`src/rtl/retire_monitor_if.sv`:
```
// Write-back slot bus as seen by the retire monitor at the tail of the pipeline.
// The pipeline (master) presents one slot per clock; the monitor (slave) samples every edge
// and cannot push back. wb_valid qualifies the slot and wb_flush squashes it.
interface retire_monitor_if;
  logic        wb_valid;
  logic        wb_flush;
  logic [31:0] wb_inst;
  logic        stall;

  modport master (
    output wb_valid,
    output wb_flush,
    output wb_inst,
    output stall
  );

  modport slave (
    input wb_valid,
    input wb_flush,
    input wb_inst,
    input stall
  );
endinterface

```
`src/rtl/retire_monitor.sv`:
```
// Retirement/cycle/stall counters, program-end detection with drain, and a no-retire watchdog.
// Once stop is raised the block is frozen until reset.
module retire_monitor #(
  parameter int          CNT_W        = 32,
  parameter logic [31:0] HALT_INST    = 32'hEAFFFFFE,
  parameter int          DRAIN_CYCLES = 4,
  parameter int          TIMEOUT      = 100000
) (
  input  logic              clk,
  input  logic              rst,
  input  logic              en,
  retire_monitor_if.slave   wb,
  output logic [CNT_W-1:0]  inst_count,
  output logic [CNT_W-1:0]  cycle_count,
  output logic [CNT_W-1:0]  stall_count,
  output logic              stop,
  output logic              timeout,
  output logic [1:0]        dbg_state
);

  typedef enum logic [1:0] {
    IDLE  = 2'd0,
    RUN   = 2'd1,
    DRAIN = 2'd2,
    DONE  = 2'd3
  } state_t;

  localparam int WD_W = $clog2(TIMEOUT + 1);
  localparam int DR_W = (DRAIN_CYCLES > 1) ? $clog2(DRAIN_CYCLES) : 1;
  localparam logic [WD_W-1:0] WD_LAST = WD_W'(TIMEOUT - 1);
  localparam logic [DR_W-1:0] DR_LAST = DR_W'((DRAIN_CYCLES > 0) ? DRAIN_CYCLES - 1 : 0);

  state_t          state;
  logic [WD_W-1:0] wd_cnt;
  logic [DR_W-1:0] drain_cnt;

  logic retire;
  logic is_halt;
  logic wd_expire;

  assign retire    = wb.wb_valid & ~wb.wb_flush;
  assign is_halt   = retire & (wb.wb_inst == HALT_INST);
  // A retiring halt can never also expire the watchdog, so halt wins by construction.
  assign wd_expire = ~retire & (wd_cnt == WD_LAST);
  assign dbg_state = state;

  function automatic logic [CNT_W-1:0] sat_inc(input logic [CNT_W-1:0] v, input logic inc);
    if (inc && (v != {CNT_W{1'b1}}))
      return v + CNT_W'(1);
    return v;
  endfunction

  always_ff @(posedge clk or negedge rst) begin
    if (!rst) begin
      state       <= IDLE;
      inst_count  <= '0;
      cycle_count <= '0;
      stall_count <= '0;
      stop        <= 1'b0;
      timeout     <= 1'b0;
      wd_cnt      <= '0;
      drain_cnt   <= '0;
    end else if (en) begin
      case (state)
        IDLE: begin
          state <= RUN;
        end

        RUN: begin
          cycle_count <= sat_inc(cycle_count, 1'b1);
          stall_count <= sat_inc(stall_count, wb.stall);
          inst_count  <= sat_inc(inst_count, retire);
          if (retire)
            wd_cnt <= '0;
          else if (!wd_expire)
            wd_cnt <= wd_cnt + WD_W'(1);

          if (is_halt) begin
            drain_cnt <= '0;
            if (DRAIN_CYCLES == 0) begin
              state <= DONE;
              stop  <= 1'b1;
            end else begin
              state <= DRAIN;
            end
          end else if (wd_expire) begin
            state   <= DONE;
            stop    <= 1'b1;
            timeout <= 1'b1;
          end
        end

        DRAIN: begin
          // In-flight slots are still clocked out, but nothing past the halt is counted.
          cycle_count <= sat_inc(cycle_count, 1'b1);
          if (drain_cnt == DR_LAST) begin
            state <= DONE;
            stop  <= 1'b1;
          end else begin
            drain_cnt <= drain_cnt + DR_W'(1);
          end
        end

        DONE: begin
          state <= DONE;
        end

        default: begin
          state <= IDLE;
        end
      endcase
    end
  end

endmodule

```
`src/flat_wrapper.sv`:
```
// flat-port wrapper written by rule: the top's interface ports become plain ports
module retire_monitor_flat 
#(
  parameter int          CNT_W        = 32,
  parameter logic [31:0] HALT_INST    = 32'hEAFFFFFE,
  parameter int          DRAIN_CYCLES = 4,
  parameter int          TIMEOUT      = 100000
)
  (clk, rst, en, inst_count, cycle_count, stall_count, stop, timeout, dbg_state, wb_wb_valid, wb_wb_flush, wb_wb_inst, wb_stall);
  retire_monitor_if wb_i ();
  input  logic clk;
  input  logic rst;
  input  logic en;
  output logic [CNT_W-1:0] inst_count;
  output logic [CNT_W-1:0] cycle_count;
  output logic [CNT_W-1:0] stall_count;
  output logic stop;
  output logic timeout;
  output logic [1:0] dbg_state;
  input wire logic [$bits(wb_i.wb_valid)-1:0] wb_wb_valid;
  input wire logic [$bits(wb_i.wb_flush)-1:0] wb_wb_flush;
  input wire logic [$bits(wb_i.wb_inst)-1:0] wb_wb_inst;
  input wire logic [$bits(wb_i.stall)-1:0] wb_stall;
  assign wb_i.wb_valid = wb_wb_valid;
  assign wb_i.wb_flush = wb_wb_flush;
  assign wb_i.wb_inst = wb_wb_inst;
  assign wb_i.stall = wb_stall;
  retire_monitor #(.CNT_W(CNT_W), .HALT_INST(HALT_INST), .DRAIN_CYCLES(DRAIN_CYCLES), .TIMEOUT(TIMEOUT)) u_core (.clk(clk), .rst(rst), .en(en), .wb(wb_i), .inst_count(inst_count), .cycle_count(cycle_count), .stall_count(stall_count), .stop(stop), .timeout(timeout), .dbg_state(dbg_state));
endmodule
```
`config.mk`:
```
export PLATFORM = ihp-sg13g2
export DESIGN_NAME = retire_monitor_flat
export DESIGN_NICKNAME = d
export VERILOG_FILES = /design/src/rtl/retire_monitor_if.sv /design/src/rtl/retire_monitor.sv /design/src/flat_wrapper.sv
export SDC_FILE = /design/constraint.sdc
export NUM_CORES = 1
export LEC_CHECK = 0
export ABC_AREA = 1
export BUFFER_PORTS_ARGS = -buffer_cell sg13g2_buf_2
export CORE_MARGIN = 24
export CORE_UTILIZATION = 40
export DETAILED_ROUTE_END_ITERATION = 7
export HOLD_SLACK_MARGIN = 0.03
export PLACE_DENSITY = 0.7
export SLEW_MARGIN = 20
export SYNTH_ARGS = -nofsm -noshare
export SYNTH_HDL_FRONTEND = slang
export SYNTH_SLANG_ARGS = --single-unit
```
`constraint.sdc`:
```
create_clock -name clk -period 3.3 [get_ports clk]
set_clock_uncertainty 0.2 [all_clocks]
set_input_delay 0.165 -clock clk [delete_from_list [all_inputs] [get_ports clk]]
set_output_delay 0.165 -clock clk [all_outputs]
set_load 0.02 [all_outputs]
```
### After elaboration in Yosys (flattened, before gate mapping)

Cells that the tools add are included.

* bitwise gates (word level): 6
* order comparisons: 0
* muxes and demuxes: 30
* divide/modulo/power cells: 0
* $mul: 0
* equality and inequality tests: 18
* shift-type cells: 0
* reduce and logical (&&, ||, !) cells: 12
* add/subtract/negate cells: 5

Operators with widths (number)
* $mux W32: 5
* $add A32 B1 Y32 const B: 3
* $ne A32 B32 Y1 const B: 3
* $pmux W32 S2: 1
* $mux W17: 2
* $eq A32 B32 Y1 const B: 1
* $add A17 B1 Y17 const B: 1
* $eq A17 B17 Y1 const B: 1
* $mux W1: 14
* $ne A2 B1 Y1 const B: 6
* $reduce_and A3 Y1: 4
* $reduce_and A4 Y1: 3
* $mux W2: 5
* $pmux W2 S4: 1
* $eq A2 B2 Y1 const B: 3
* $reduce_and A5 Y1: 1
* $ne A2 B2 Y1 const B: 2
* $pmux W2 S2: 1
* $and A1 B1 Y1: 3
* $ne A3 B1 Y1 const B: 1
* $not A1 Y1: 3
* $add A2 B1 Y2 const B: 1
* $eq A2 B1 Y1 const B: 1
* $logic_and A1 B1 Y1: 2
* other kinds (3): 3

* input port bits: 38
* bits in latches: 0
* logic and storage cells: 79
* register bits: 119
* RAM bits: 0
* output and inout bits: 100
* memories kept: 0
* memory bits (read-only): 0

### Depth between registers and ports, before layout

Gate-level depths: netlist of the first run.

* depth in word-level cells: 7
* gate-level depth with buffers: 24
* gate-level depth less buffers: 24

### Least setup slack after synthesis of the first run

OpenSTA, ideal clock, no wires.

* kind: reg2reg
* start point: reg u_core.inst_count[0]
* end point: reg u_core.inst_count[30]
* path buffers: 3
* setup time: 0.117 ns
* data required time: 2.983 ns
* arrival: 2.624 ns
* period minus slack after synthesis: 2.940 ns
* slack: 0.360 ns
* cell stages (with the launch flop): 20
* cells stage by stage: dfrbpq_1 > nand3_1 > nor3_2 > nand4_1 > nor3_2 > nand3_1 > nor3_2 > nand4_1 > nor3_2 > nand4_1 > nor3_2 > nand3_1 > nor3_2 > nand3_1 > buf_4 > nand3_1 > buf_8 > buf_16 > nand2_2 > nand2_2

* cells in the longest elaborated chain, start to end: 6
* elaborated cells between the ends (all ways): 8
* those cells by class: add/sub: 1; eq/ne: 1; mux: 4; reduce/logical: 2

Ends and longest elaborated chain
* from (decl): line retire_monitor.sv:13 `output logic [CNT_W-1:0] inst_count,`
* from (signal assigned): line retire_monitor.sv:72 `inst_count <= sat_inc(inst_count, retire);`
* branches (longest 6 deep; another with $add A32 B1 Y32)

Parallel ways; which one is timed is not known. The select of a mux whose other input is x is not followed.
A chain may end at the register's enable or synchronous reset.

### Worst setup path after layout of the first run

* start point: reg u_core.cycle_count[1]
* end point: reg u_core.cycle_count[27]

* cells in the longest elaborated chain, start to end: 6
* elaborated cells between the ends (all ways): 14
* those cells by class: add/sub: 1; eq/ne: 3; mux: 9; reduce/logical: 1

Ends and longest elaborated chain
* from (decl): line retire_monitor.sv:14 `output logic [CNT_W-1:0] cycle_count,`
* from (signal assigned): line retire_monitor.sv:70 `cycle_count <= sat_inc(cycle_count, 1'b1);`
* from (signal assigned): line retire_monitor.sv:95 `cycle_count <= sat_inc(cycle_count, 1'b1);`
* branches (longest 6 deep; another with $add A32 B1 Y32)

Parallel ways; which one is timed is not known. The select of a mux whose other input is x is not followed.

==> results of run 1 <==
area by class of cell:
cell class | instances | area share [%]
Inverter | 92 | 3.241
Timing Repair Buffer | 222 | 12.76
Multi-Input combinational cell | 594 | 36.21
Clock buffer | 49 | 9.735
Clock inverter | 9 | 0.3171
Sequential cell | 119 | 37.73
worst max-delay path, cell delays in order (launching register included):
cell             delay [ns]
sg13g2_dfrbpq_1        0.23
sg13g2_nand3_1         0.14
sg13g2_nor2b_2         0.10
sg13g2_nand2_1         0.11
sg13g2_nor2b_2         0.09
sg13g2_nand2_2         0.08
sg13g2_nor3_2          0.11
sg13g2_nand2_1         0.11
sg13g2_nor2b_2         0.09
sg13g2_nand2b_1        0.09
sg13g2_nor2_1          0.10
sg13g2_nand2_1         0.09
sg13g2_nor2b_1         0.11
sg13g2_nand2_1         0.11
sg13g2_nor2_1          0.12
sg13g2_nand2_1         0.12
sg13g2_nor2_2          0.08
sg13g2_nand2_1         0.08
sg13g2_nor2_1          0.12
sg13g2_nand2b_1        0.12
sg13g2_nor2_1          0.13
sg13g2_nand2_1         0.08
sg13g2_xnor2_1         0.08
sg13g2_nand3_1         0.09
sg13g2_nand2_1         0.05
cell usage after synthesis, drive strengths merged:
master / count / area [sq um]
nor4: 6 / 65.32
a21oi: 19 / 172.4
nand4: 55 / 598.8
o21ai: 22 / 199.6
a221oi: 1 / 14.52
nand3: 77 / 698.5
nor2b: 17 / 154.2
a21o: 1 / 12.70
nand2b: 3 / 27.22
inv: 92 / 500.8
or2: 1 / 9.072
nor2: 46 / 337.5
dfrbpq: 119 / 5830
nand3b: 3 / 38.10
nor3: 36 / 413.7
xor2: 24 / 348.4
xnor2: 40 / 580.6
and2: 1 / 9.072
nand2: 241 / 1872
buf: 36 / 471.7
a22oi: 1 / 10.85
through the flow:
step | worst slack [ns] | util (%) | cell area [sq um] | power (mW)
finish | 0.3268 | 51.71 | 15450 | 4.150
global route | 0.001166 | 51.71 | 15450 | 4.278
CTS | 0.05203 | 51.54 | 15400 | 4.176
detailed placement | 0.04801 | 46.05 | 13760 | 2.142
global placement | 0.1889 | 46.05 | 13760 | 2.140
floorplan | 0.3596 | - | 12370 | 2.067
cells by family after synthesis:
kind of cell | synth area share (%)
AO/OA/AOI/OAI | 3.316
buffers and inverters | 7.865
AND/OR/NAND/NOR | 34.16
XOR/XNOR | 7.513
flip-flops | 47.15
metal layers:
| metal | share of wire [%] | wire, microns | up-vias | track usage [%] |
|---|---|---|---|---|
| Metal5 | 0.18 | 47 | - | 0 |
| Metal4 | 1.7 | 421 | 6 | 0 |
| Metal3 | 42 | 10670 | 79 | 10.40 |
| Metal2 | 56 | 14320 | 2715 | 17.71 |
| Metal1 | - | - | 3314 | - |
final timing paths:
kind	from	endpoint	slack, ns	cells after the start
worst max-delay path	u_core.cycle_count[1]	u_core.cycle_count[27]	0.33	24
worst min-delay path	wb_wb_valid	u_core.inst_count[28]	0.05	6
worst max register to register	u_core.cycle_count[1]	u_core.cycle_count[27]	0.33	24
worst min register to register	u_core.timeout	u_core.timeout	0.09	2
max in group asynchronous	rst	u_core.cycle_count[7]	1.77	6
min in group asynchronous	rst	u_core.stall_count[4]	0.19	2
sequential cells by signal, summed over array words and instances, names as in the netlist:
name / cells
u_core.inst_count: 32
u_core.drain_cnt: 2
u_core.dbg_state: 2
u_core.cycle_count: 32
u_core.wd_cnt: 17
u_core.stop: 1
u_core.timeout: 1
u_core.stall_count: 32
power by group through the flow:
stage	clock network (mW)	logic [mW]	registers, mW
after floorplan	0	0.0477	2.02
after global placement	0	0.132	2.01
after detailed placement	0	0.131	2.01
after CTS	2.04	0.136	2.00
after global routing	2.13	0.150	2.00
final	2.02	0.135	2.00
what timing repair did:
item / CTS / global route
setup endpoints to repair: 1 / 27
hold buffers: 5 / 0
setup buffers: 0 / 3
hold endpoints to repair: 29 / 0
pin swaps: 0 / 2
gates resized for setup: 1 / 7
==> summary.log, run 1 <==
[status] run status finished, violations left
[status] failing checks max-fanout violations
[yosys] number of warnings printed during yosys synthesis 1
[yosys] number of distinct library cells after synthesis 28
[sta] total negative slack for setup checks 0 ns
[place] number of port buffers 137
[route] Wirelength per Cell 23.47 microns
[global_route] antenna violations before repair 0
[layout] most common cell after layout, fill and taps aside sg13g2_nand2_1
[power] worst vdd rail ir drop 11.38 mV
[power] internal power of the cells 3.474 mW
[global_route] wire length of the first global-routing pass 40710 microns
[floorplanning] Well-Tap Cells 0
[sta] unrepaired setup endpoints after global routing false
[layout] Diodes inserted 0
[place] final weighted congestion of routability-driven global placement 0.5339
[route] number of optimization iterations in the first detailed-route pass 5
[critical_path] element type at the critical path start flip-flop
[clocking] CTS sink cnt 119
[global_route] overflow left after global routing 0
[yosys] net count after synthesis 879
[power] Gate power share 3.3%
[place] HPWL reported at the end of detailed placement 19510 microns
[floorplanning] die extent in x 223.8 microns
[clocking] CTS H-Tree Depth 5
[floorplanning] floorplan row count 45
[place] Placed Cells 1019
[clocking] TritonCTS clock tree built
[power] leakage component of the power 990.5 nW
[yosys] Synth Instances 841
[sta] count of endpoints failing hold in the final timing report 0
[clocking] clock transition at the registers of the reported paths 0.02 ns
[critical_path] critical path arrival 3.02 ns
[flow_run] max cap viols 0
[global_route] maximum number of pins on one net before global-route repair 17
[clocking] clock tree root buffer cell sg13g2_buf_8
[layout] count of filler cells inserted in the layout 1729
[route] number of DRC markers after the initial detailed-route iteration 319
[floorplanning] starting density of the core 41.38%
[floorplanning] IO Count 138
[sta] pins over their fanout limit 1
[sta] Worst Max-Slew Pin Slew 0.3255 ns
[critical_path] kind of capture point of the worst setup path flip-flop
[route] Total Wirelength 25460 microns
[sta] crit path time final 2.973 ns
[route] number of vias per cell after detailed routing 5.635
[sta] worst slew margin relative to its limit 87.02%
[clocking] maximum count of clock buffers along a single path 3
[route] number of nets with antenna violations after routing 0
[sta] final worst hold slack 0.04628 ns
[layout] layout overhead on the synthesized area 24.96%
[layout] most used cells in the layout excluding fill and tap cells 206 x sg13g2_nand2_1, 143 x sg13g2_buf_2, 119 x sg13g2_dfrbpq_1
[yosys] sequential element share of the synthesized area 47.15%
[global_route] number of global-route vias before repair 6287
[clocking] Num CTS Buffers 49
[layout] multi-input gate area in the final layout 5596 sq um
[power] sequential power share 48.1%
[critical_path] WP data required 3.35 ns
[critical_path] largest fanout on the critical path 5
[critical_path] type of the worst setup path reg2reg
[sta] maximum operating frequency 336.3 MHz
[power] power density normalized to cell area 268.6 nW/um^2
[clocking] later-pin clock latency in the skew report 0.37 ns
[yosys] Mean Syn Cell Area 14.70 sq um
[yosys] #FFs+latches synth 119
[global_route] total global-route track usage 6.830%
[power] proportion of total power due to net switching 16.28%
[route] DRC Markers 0
[power] part of the power in the clock network 48.7%
[layout] share of post-route cells with drive strength above 1 23.04%
[sta] number of pins with negative max-slew slack in the final report 0
[floorplanning] placeable core region 29880 sq um
[sta] Setup-failing EPs final 0
[yosys] Syn Std Cell Area 12370 sq um
[power] switching pwr 675.7 uW
[route] routed via count 6114
[floorplanning] Die Y 223.8 microns
[layout] filler-free cell count of the finished design 1085
[floorplanning] Die Outline Area 50100 sq um
[sta] fin crit share 90.10%
[layout] register area 5830 sq um
[layout] final layout net count 1116
[worst_hold_path] min-delay worst type in2reg
(Power assumes the default switching activity.)
==> run 2: changes to the inputs <==
--- a/config.mk
+++ b/config.mk
@@ -5,13 +5,13 @@
 export SDC_FILE = /design/constraint.sdc
 export NUM_CORES = 1
 export LEC_CHECK = 0
-export ABC_AREA = 1
 export BUFFER_PORTS_ARGS = -buffer_cell sg13g2_buf_2
+export CAP_MARGIN = 15
 export CORE_MARGIN = 24
 export CORE_UTILIZATION = 40
 export DETAILED_ROUTE_END_ITERATION = 7
 export HOLD_SLACK_MARGIN = 0.03
-export PLACE_DENSITY = 0.7
+export PLACE_DENSITY = 0.71
 export SLEW_MARGIN = 20
 export SYNTH_ARGS = -nofsm -noshare
 export SYNTH_HDL_FRONTEND = slang
==> run 2 against run 1 <==
Effect of this change: the flow still finishes with violations (max-fanout violations); largest power group is now registers; hold slack got worse by 0.00078 ns; first-iteration DRC count fell by 44%; routed wire length fell by 16%; sequential cell count did not move.
==> summary.log, run 2 <==
[global_route] number of global-route vias before repair 5100 [-19%]
[place] number of port buffers 137 [unchanged]
[yosys] area share of the largest cell type after synthesis 53.16% [+6.0 points]
[clocking] post-CTS setup buffers 0 [unchanged]
[clocking] maximum count of clock buffers along a single path 3 [unchanged]
[sta] count of endpoints failing hold in the final timing report 0 [unchanged]
[yosys] most common cell in the synthesized netlist sg13g2_dfrbpq_1
[clocking] CTS H-Tree Depth 5 [unchanged]
[route] number of vias per cell after detailed routing 6.069 [+7.7%]
[yosys] primary flip-flop cell chosen by synthesis mapping sg13g2_dfrbpq_1
[yosys] number of warnings printed during yosys synthesis 1 [unchanged]
[clocking] later-pin clock latency in the skew report 0.36 ns [about the same]
[power] switching pwr 820.4 uW [+21%]
[floorplanning] Die Y 213.6 microns [-4.6%]
[route] wl on Metal2 10810 microns [-24%]
[route] Total Wirelength 21490 microns [-16%]
[global_route] wire length of the first global-routing pass 33740 microns [-17%]
[power] Gate power share 6.9% [+3.6 points]
[power] power density normalized to cell area 327.2 nW/um^2 [+22%]
[critical_path] Worst R2R Start u_core.dbg_state[1]
[sta] pins over their fanout limit 1 [unchanged]
[layout] most used cells in the layout excluding fill and tap cells 137 x sg13g2_buf_2, 119 x sg13g2_dfrbpq_1, 72 x sg13g2_xnor2_1
[place] HPWL reported at the end of detailed placement 16570 microns [-15%]
[layout] share of post-route cells with drive strength above 1 24.88% [+1.8 points]
[route] amount of wire on Metal3 after detailed routing 10510 microns [-1.5%]
[layout] Diodes inserted 0 [unchanged]
[sta] worst slew margin relative to its limit 82.55% [-4.5 points]
[global_route] overflow left after global routing 0 [unchanged]
[power] sequential power share 49.1% [+1.0 points]
[route] routed via count 4855 [-21%]
[yosys] sequential element share of the synthesized area 53.16% [+6.0 points]
[yosys] Syn Std Cell Area 10970 sq um [-11%]
[critical_path] reg2reg end u_core.inst_count[24]
[floorplanning] placeable core region 26840 sq um [-10%]
[clocking] TritonCTS clock tree built
[sta] crit path time final 1.920 ns [-1.054 ns]
[worst_hold_path] startpoint of the most critical hold path wb_wb_valid
[sta] fin crit share 58.17% [-32 points]
[sta] unrepaired setup endpoints after global routing false
[critical_path] Worst Setup SP u_core.dbg_state[1]
[sta] maximum operating frequency 521.0 MHz [+55%]
[sta] Setup-failing EPs final 0 [unchanged]
[floorplanning] IO Count 138 [unchanged]
[route] number of optimization iterations in the first detailed-route pass 4 [-1]
[route] DRC Markers 0 [unchanged]
[place] Place WS 1.324 ns [+1.276 ns]
[worst_hold_path] min-delay worst type in2reg
[clocking] clock transition at the registers of the reported paths 0.03 ns [about the same]
[yosys] number of distinct library cells after synthesis 33 [+18%]
[yosys] Synth Instances 599 [-29%]
[power] leakage component of the power 920.7 nW [-7.0%]
[flow_run] max cap viols 0 [unchanged]
[yosys] net count after synthesis 637 [-28%]
[power] proportion of total power due to net switching 18.15% [+1.9 points]
[route] total length of routed Metal4 wires 171 microns [-59%]
[clocking] Num CTS Buffers 49 [unchanged]
[floorplanning] floorplan row count 43 [-4.4%]
[yosys] area leader, netlist sg13g2_dfrbpq_1
[layout] largest registers u_core.cycle_count (32), u_core.inst_count (32), u_core.stall_count (32)
[critical_path] element type at the critical path start flip-flop
[floorplanning] die extent in x 213.6 microns [-4.6%]
[place] final weighted congestion of routability-driven global placement 0.6067 [+14%]
[yosys] #FFs+latches synth 119 [unchanged]
[worst_hold_path] destination of the worst hold path u_core.wd_cnt[1]
[critical_path] type of the worst setup path reg2reg
[floorplanning] Die Outline Area 45610 sq um [-8.9%]
[layout] layout overhead on the synthesized area 25.94%
[yosys] Post-synth top cells 119 x sg13g2_dfrbpq_1, 72 x sg13g2_xnor2_1, 61 x sg13g2_nand4_1, 45 x sg13g2_nand3_1, 39 x sg13g2_nand2_1
[layout] most common cell after layout, fill and taps aside sg13g2_buf_2
[sta] worst setup margin 1.380 ns [+1.054 ns]
[sta] Worst Max-Slew Pin Slew 0.4374 ns [+0.1120 ns]
[worst_hold_path] Hold Crit Depth 4 [-2]
[power] part of the power in the clock network 44.0% [-4.7 points]
[status] failing checks max-fanout violations
[clocking] clock tree root buffer cell sg13g2_buf_8
[global_route] total global-route track usage 6.329% [-0.50 points]
[critical_path] WP data required 3.34 ns [about the same]
[critical_path] R2R Setup Slk 1.38 ns [+1.05 ns]
[sta] total negative slack for setup checks 0 ns [unchanged]
[global_route] maximum number of pins on one net before global-route repair 17 [unchanged]
[route] number of DRC markers after the initial detailed-route iteration 178 [-44%]
[power] internal power of the cells 3.698 mW [+6.5%]
[route] number of nets with antenna violations after routing 0 [unchanged]
[route] Wirelength per Cell 26.87 microns [+14%]
[status] run status finished, violations left
[floorplanning] Well-Tap Cells 0 [unchanged]
[global_route] antenna violations before repair 0 [unchanged]
[yosys] Mean Syn Cell Area 18.31 sq um [+25%]
[power] worst vdd rail ir drop 6.086 mV [-47%]
[floorplanning] starting density of the core 40.86% [-0.52 points]
[critical_path] cells on worst reg2reg path 5 [-79%]
[yosys] largest cells by area after synthesis sg13g2_dfrbpq_1 53%, sg13g2_xnor2_1 9.5%, sg13g2_nand4_1 6.1%
[layout] final layout net count 831 [-26%]
[critical_path] critical path arrival 1.96 ns [-1.06 ns]
[critical_path] kind of capture point of the worst setup path flip-flop
[sta] number of pins with negative max-slew slack in the final report 0 [unchanged]
[clocking] CTS sink cnt 119 [unchanged]
[critical_path] largest fanout on the critical path 7 [+2]
-- run 2: changes by cell type in the layout (fill, tap and decap cells not counted), moves of 15 or more --
| cell | change |
|---|---|
| sg13g2_and2_1 | +19 |
| sg13g2_xnor2_1 | +32 |
| sg13g2_buf_1 | -38 |
| sg13g2_nor2_1 | -15 |
| sg13g2_nand2_1 | -167 |
| sg13g2_nand3_1 | -32 |
| sg13g2_and4_1 | +21 |
| sg13g2_xor2_1 | -18 |
| sg13g2_inv_1 | -70 |
| sg13g2_nand2_2 | -35 |
-- run 2: routing by layer --
layer / vias up / GRT usage (%) / part of all wire [%]
Metal2: 2183 / 14.46 / 50
Metal1: 2632 / - / -
Metal3: 40 / 11.18 / 49
Metal5: - / 0 / 0
Metal4: 0 / 0 / 0.80
-- run 2: stage by stage --
stage	hold WS, ns	utilization (%)	std cells	instance area, sq um	total power [mW]
floorplan	0.06201	-	599	10970	2.382
global placement	0.07523	45.25	735	12140	2.534
detailed placement	0.07736	45.25	735	12140	2.542
CTS	0.04273	51.46	800	13810	4.545
global route	0.06557	51.46	800	13810	4.662
finish	0.04550	51.46	800	13810	4.519
-- run 2: kinds of logic (layout without fill, tap and decap cells) --
group / count (synthesis) / after routing / share of synthesized area (%)
xor+xnor: 78 / 78 / 10.32
buf+inv: 55 / 256 / 3.805
flops: 119 / 119 / 53.16
simple gates: 281 / 281 / 26.08
mux: 8 / 8 / 1.324
compound gates: 58 / 58 / 5.310
-- run 2: timing repair --
| action | 4_1_cts | 5_1_grt |
|---|---|---|
| endpoints found under the hold margin | 24 | 0 |
| gates resized for setup | 0 | 0 |
| hold buffers | 7 | 0 |
-- run 2: worst max path at each step --
stage	end	slack, ns	depth (start not counted)
3_3_place_gp	u_core.inst_count[27]	1.41	5
6_report	u_core.inst_count[24]	1.38	5
5_1_grt	u_core.inst_count[27]	1.14	5
2_1_floorplan	u_core.stall_count[25]	1.72	5
4_1_cts	u_core.inst_count[24]	1.31	5
3_5_place_dp	u_core.inst_count[27]	1.32	5
-- run 2: worst max-delay path, stage by stage (launching register included) --
cell and delay [ns]:
sg13g2_dfrbpq_1 0.22, sg13g2_nand3b_1 0.37, sg13g2_or4_1 0.36, sg13g2_nor4_2 0.33
sg13g2_nand4_1 0.20, sg13g2_xnor2_1 0.12
-- run 2: cell type report --
| cell class | instances | area [sq um] |
|---|---|---|
| fill | 1438 | 13030 |
| clock buffer | 49 | 1504 |
| clock inverter | 9 | 48.99 |
| multi-input combinational | 425 | 4719 |
| inverter | 22 | 119.8 |
| timing repair buffer | 176 | 1589 |
| sequential | 119 | 5830 |
-- run 2: power by group through the flow --
stage	combinational, mW	sequential (mW)	clock [mW]
2_1_floorplan	0.127	2.26	0
3_3_place_gp	0.305	2.23	0
3_5_place_dp	0.312	2.23	0
4_1_cts	0.314	2.22	2.01
5_1_grt	0.341	2.23	2.09
6_report	0.312	2.22	1.99
==> run 3: changes to the inputs <==
==> constraint.sdc (replaced) <==
create_clock -name clk -period 1.9 [get_ports clk]
set_clock_uncertainty 0.2 [all_clocks]
set_input_delay 0.095 -clock clk [delete_from_list [all_inputs] [get_ports clk]]
set_output_delay 0.095 -clock clk [all_outputs]
set_load 0.02 [all_outputs]
==> run 3 against run 2 <==
Effect of this change: the flow still finishes with violations (max-fanout violations); sequential cell count unchanged; fmax grew 8.8%; critical endpoint is now u_core.cycle_count[30]; utilization is 0.65 points higher; final cell count up 2.6%; largest power group unchanged; routed wire length rose by 1.5%; global-route usage up 0.15 points; register-to-register slack got worse by 1.2 ns; highest routed layer unchanged.
==> summary.log, run 3 (synthesized netlist as in run 2, its figures left out) <==
[route] number of optimization iterations in the first detailed-route pass 4 [unchanged]
[layout] largest registers u_core.cycle_count (32), u_core.inst_count (32), u_core.stall_count (32)
[critical_path] critical path arrival 1.81 ns [-0.15 ns]
[layout] register area 5830 sq um [unchanged]
[sta] worst setup margin 0.1357 ns [-1.245 ns]
[layout] most used cells in the layout excluding fill and tap cells 140 x sg13g2_buf_2, 119 x sg13g2_dfrbpq_1, 72 x sg13g2_xnor2_1
[worst_hold_path] min-delay worst type in2reg
[floorplanning] Die Y 213.6 microns [unchanged]
[critical_path] number of buffer and inverter instances along the worst setup path 0 [unchanged]
[clocking] clock transition at the registers of the reported paths 0.02 ns [about the same]
[power] power density normalized to cell area 561.8 nW/um^2 [+72%]
[global_route] overflow left after global routing 0 [unchanged]
[global_route] number of global-route vias before repair 5215 [+2.3%]
[sta] total negative slack for setup checks 0 ns [unchanged]
[sta] maximum operating frequency 566.8 MHz [+8.8%]
[layout] share of post-route cells with drive strength above 1 24.73% [-0.15 points]
[layout] count of filler cells inserted in the layout 1450 [+0.83%]
[global_route] wire length of the first global-routing pass 34260 microns [+1.5%]
[status] run status finished, violations left
[clocking] later-pin clock latency in the skew report 0.37 ns [about the same]
[power] leakage component of the power 907.9 nW [-1.4%]
[clocking] clock tree root buffer cell sg13g2_buf_8
[route] number of DRC markers after the initial detailed-route iteration 156 [-12%]
[sta] fin crit share 92.86% [+35 points]
[sta] count of endpoints failing hold in the final timing report 0 [unchanged]
[route] Wirelength per Cell 26.58 microns [-1.1%]
[clocking] CTS H-Tree Depth 5 [unchanged]
[sta] pins over their fanout limit 1 [unchanged]
[sta] number of pins with negative max-slew slack in the final report 0 [unchanged]
[critical_path] largest fanout on the critical path 7 [unchanged]
[critical_path] WP data required 1.95 ns [-1.39 ns]
[clocking] Num CTS Buffers 49 [unchanged]
[status] failing checks max-fanout violations
[global_route] total global-route track usage 6.481% [+0.15 points]
[floorplanning] Well-Tap Cells 0 [unchanged]
[layout] Diodes inserted 0 [unchanged]
[critical_path] delay of the slowest cell on the worst path 0.34 ns [-0.03 ns]
[sta] Worst Max-Slew Pin Slew 0.3305 ns [-0.1069 ns]
[power] worst vdd rail ir drop 11.61 mV [+91%]
[layout] layout overhead on the synthesized area 27.53%
[route] Total Wirelength 21830 microns [+1.5%]
[layout] multi-input gate area in the final layout 4719 sq um [unchanged]
[floorplanning] IO Count 138 [unchanged]
[sta] crit path time final 1.764 ns [-0.1553 ns]
[clocking] TritonCTS clock tree built
[clocking] post-CTS resize count 0 [unchanged]
[route] DRC Markers 0 [unchanged]
[place] final weighted congestion of routability-driven global placement 0.5989 [-1.3%]
[sta] unrepaired setup endpoints after global routing false
[critical_path] critical-path cell with the highest stage delay sg13g2_nor4_2
[critical_path] top cell family by delay on the critical path simple AND/OR/NAND/NOR gates
[layout] most common cell after layout, fill and taps aside sg13g2_buf_2
[place] number of port buffers 137 [unchanged]
[sta] worst slew margin relative to its limit 86.82% [+4.3 points]
[route] number of vias per cell after detailed routing 5.982 [-1.4%]
[critical_path] element type at the critical path start flip-flop
[route] routed via count 4911 [+1.2%]
[route] number of nets with antenna violations after routing 0 [unchanged]
[flow_run] max cap viols 0 [unchanged]
[critical_path] kind of capture point of the worst setup path flip-flop
[floorplanning] Die Outline Area 45610 sq um [unchanged]
[sta] Setup-failing EPs final 0 [unchanged]
[critical_path] type of the worst setup path reg2reg
[layout] final layout net count 852 [+2.5%]
[global_route] antenna violations before repair 0 [unchanged]
[critical_path] cells along the critical path and4_1, nand4_1, nor4_2, nand4_1, mux2_1
[place] total cell area at the placement stage 12280 sq um [+1.1%]
[floorplanning] starting density of the core 40.86% [unchanged]
[place] HPWL reported at the end of detailed placement 16910 microns [+2.1%]
[layout] Final Instance Area 13990 sq um [+1.3%]
[clocking] maximum count of clock buffers along a single path 3 [unchanged]
[critical_path] library cell appearing most often on the critical path sg13g2_nand4_1
[floorplanning] placeable core region 26840 sq um [unchanged]
[floorplanning] die extent in x 213.6 microns [unchanged]
[place] Place WS 0.08283 ns [-1.241 ns]
[clocking] CTS sink cnt 119 [unchanged]
[global_route] maximum number of pins on one net before global-route repair 17 [unchanged]
[floorplanning] floorplan row count 43 [unchanged]
## run 3: changes by cell type in the layout (fill, tap and decap cells not counted)
cell / delta
sg13g2_buf_4: +1
sg13g2_buf_2: +3
sg13g2_buf_1: +16
sg13g2_dlygate4sd3_1: +1
## run 3: routing by layer
layer   GRT usage, %  vias to the layer above  routed length [microns]
Metal5             0                        -                        0
Metal4             0                        0                      154
Metal3         11.61                       44                    11020
Metal2         14.60                     2189                    10650
Metal1             -                     2678                        -
## run 3: path summary, 6_finish.rpt
kind	startpoint	end	slack, ns	cells after the start
setup / recovery	u_core.cycle_count[0]	u_core.cycle_count[30]	0.14	5
hold / removal	wb_wb_valid	u_core.inst_count[17]	0.04	5
setup reg to reg	u_core.cycle_count[0]	u_core.cycle_count[30]	0.14	5
hold reg to reg	u_core.timeout	u_core.timeout	0.08	1
max in group asynchronous	rst	u_core.wd_cnt[14]	0.78	4
min in group asynchronous	rst	u_core.inst_count[25]	0.14	2
## run 3: cell type report
| cell class | instances | share of cell area (%) |
|---|---|---|
| Sequential cell | 119 | 41.68 |
| Clock buffer | 49 | 10.76 |
| Timing Repair Buffer | 197 | 12.61 |
| Clock inverter | 9 | 0.3503 |
| Multi-Input combinational cell | 425 | 33.74 |
| Inverter | 22 | 0.8563 |
## run 3: per-stage QoR
stage | hold slack (ns) | instances | power [mW] | utilization [%]
3_5_place_dp | 0.07731 | 752 | 4.413 | 45.75
5_1_grt | 0.05498 | 821 | 8.122 | 52.11
4_1_cts | 0.03308 | 818 | 7.904 | 52.02
3_3_place_gp | 0.07315 | 752 | 4.403 | 45.75
2_1_floorplan | -0.007992 | 599 | 4.138 | -
6_report | 0.03698 | 821 | 7.857 | 52.11
## run 3: timing repair
item                                    4_1_cts  5_1_grt
setup buffers                                 0        3
hold endpoints to repair                     47        0
endpoints found under the setup margin        0        4
hold buffers                                  8        0
## run 3: worst register-to-register path, stage by stage (launching register included)
cell and delay (ns):
sg13g2_dfrbpq_1 0.23, sg13g2_and4_1 0.21, sg13g2_nand4_1 0.24, sg13g2_nor4_2 0.34, sg13g2_nand4_1 0.24, sg13g2_mux2_1 0.18
## run 3: report_power, final
group	switching [mW]	internal, mW
registers	0.166	3.68
clock network	0.958	2.50
logic	0.304	0.241
total	1.43	6.43
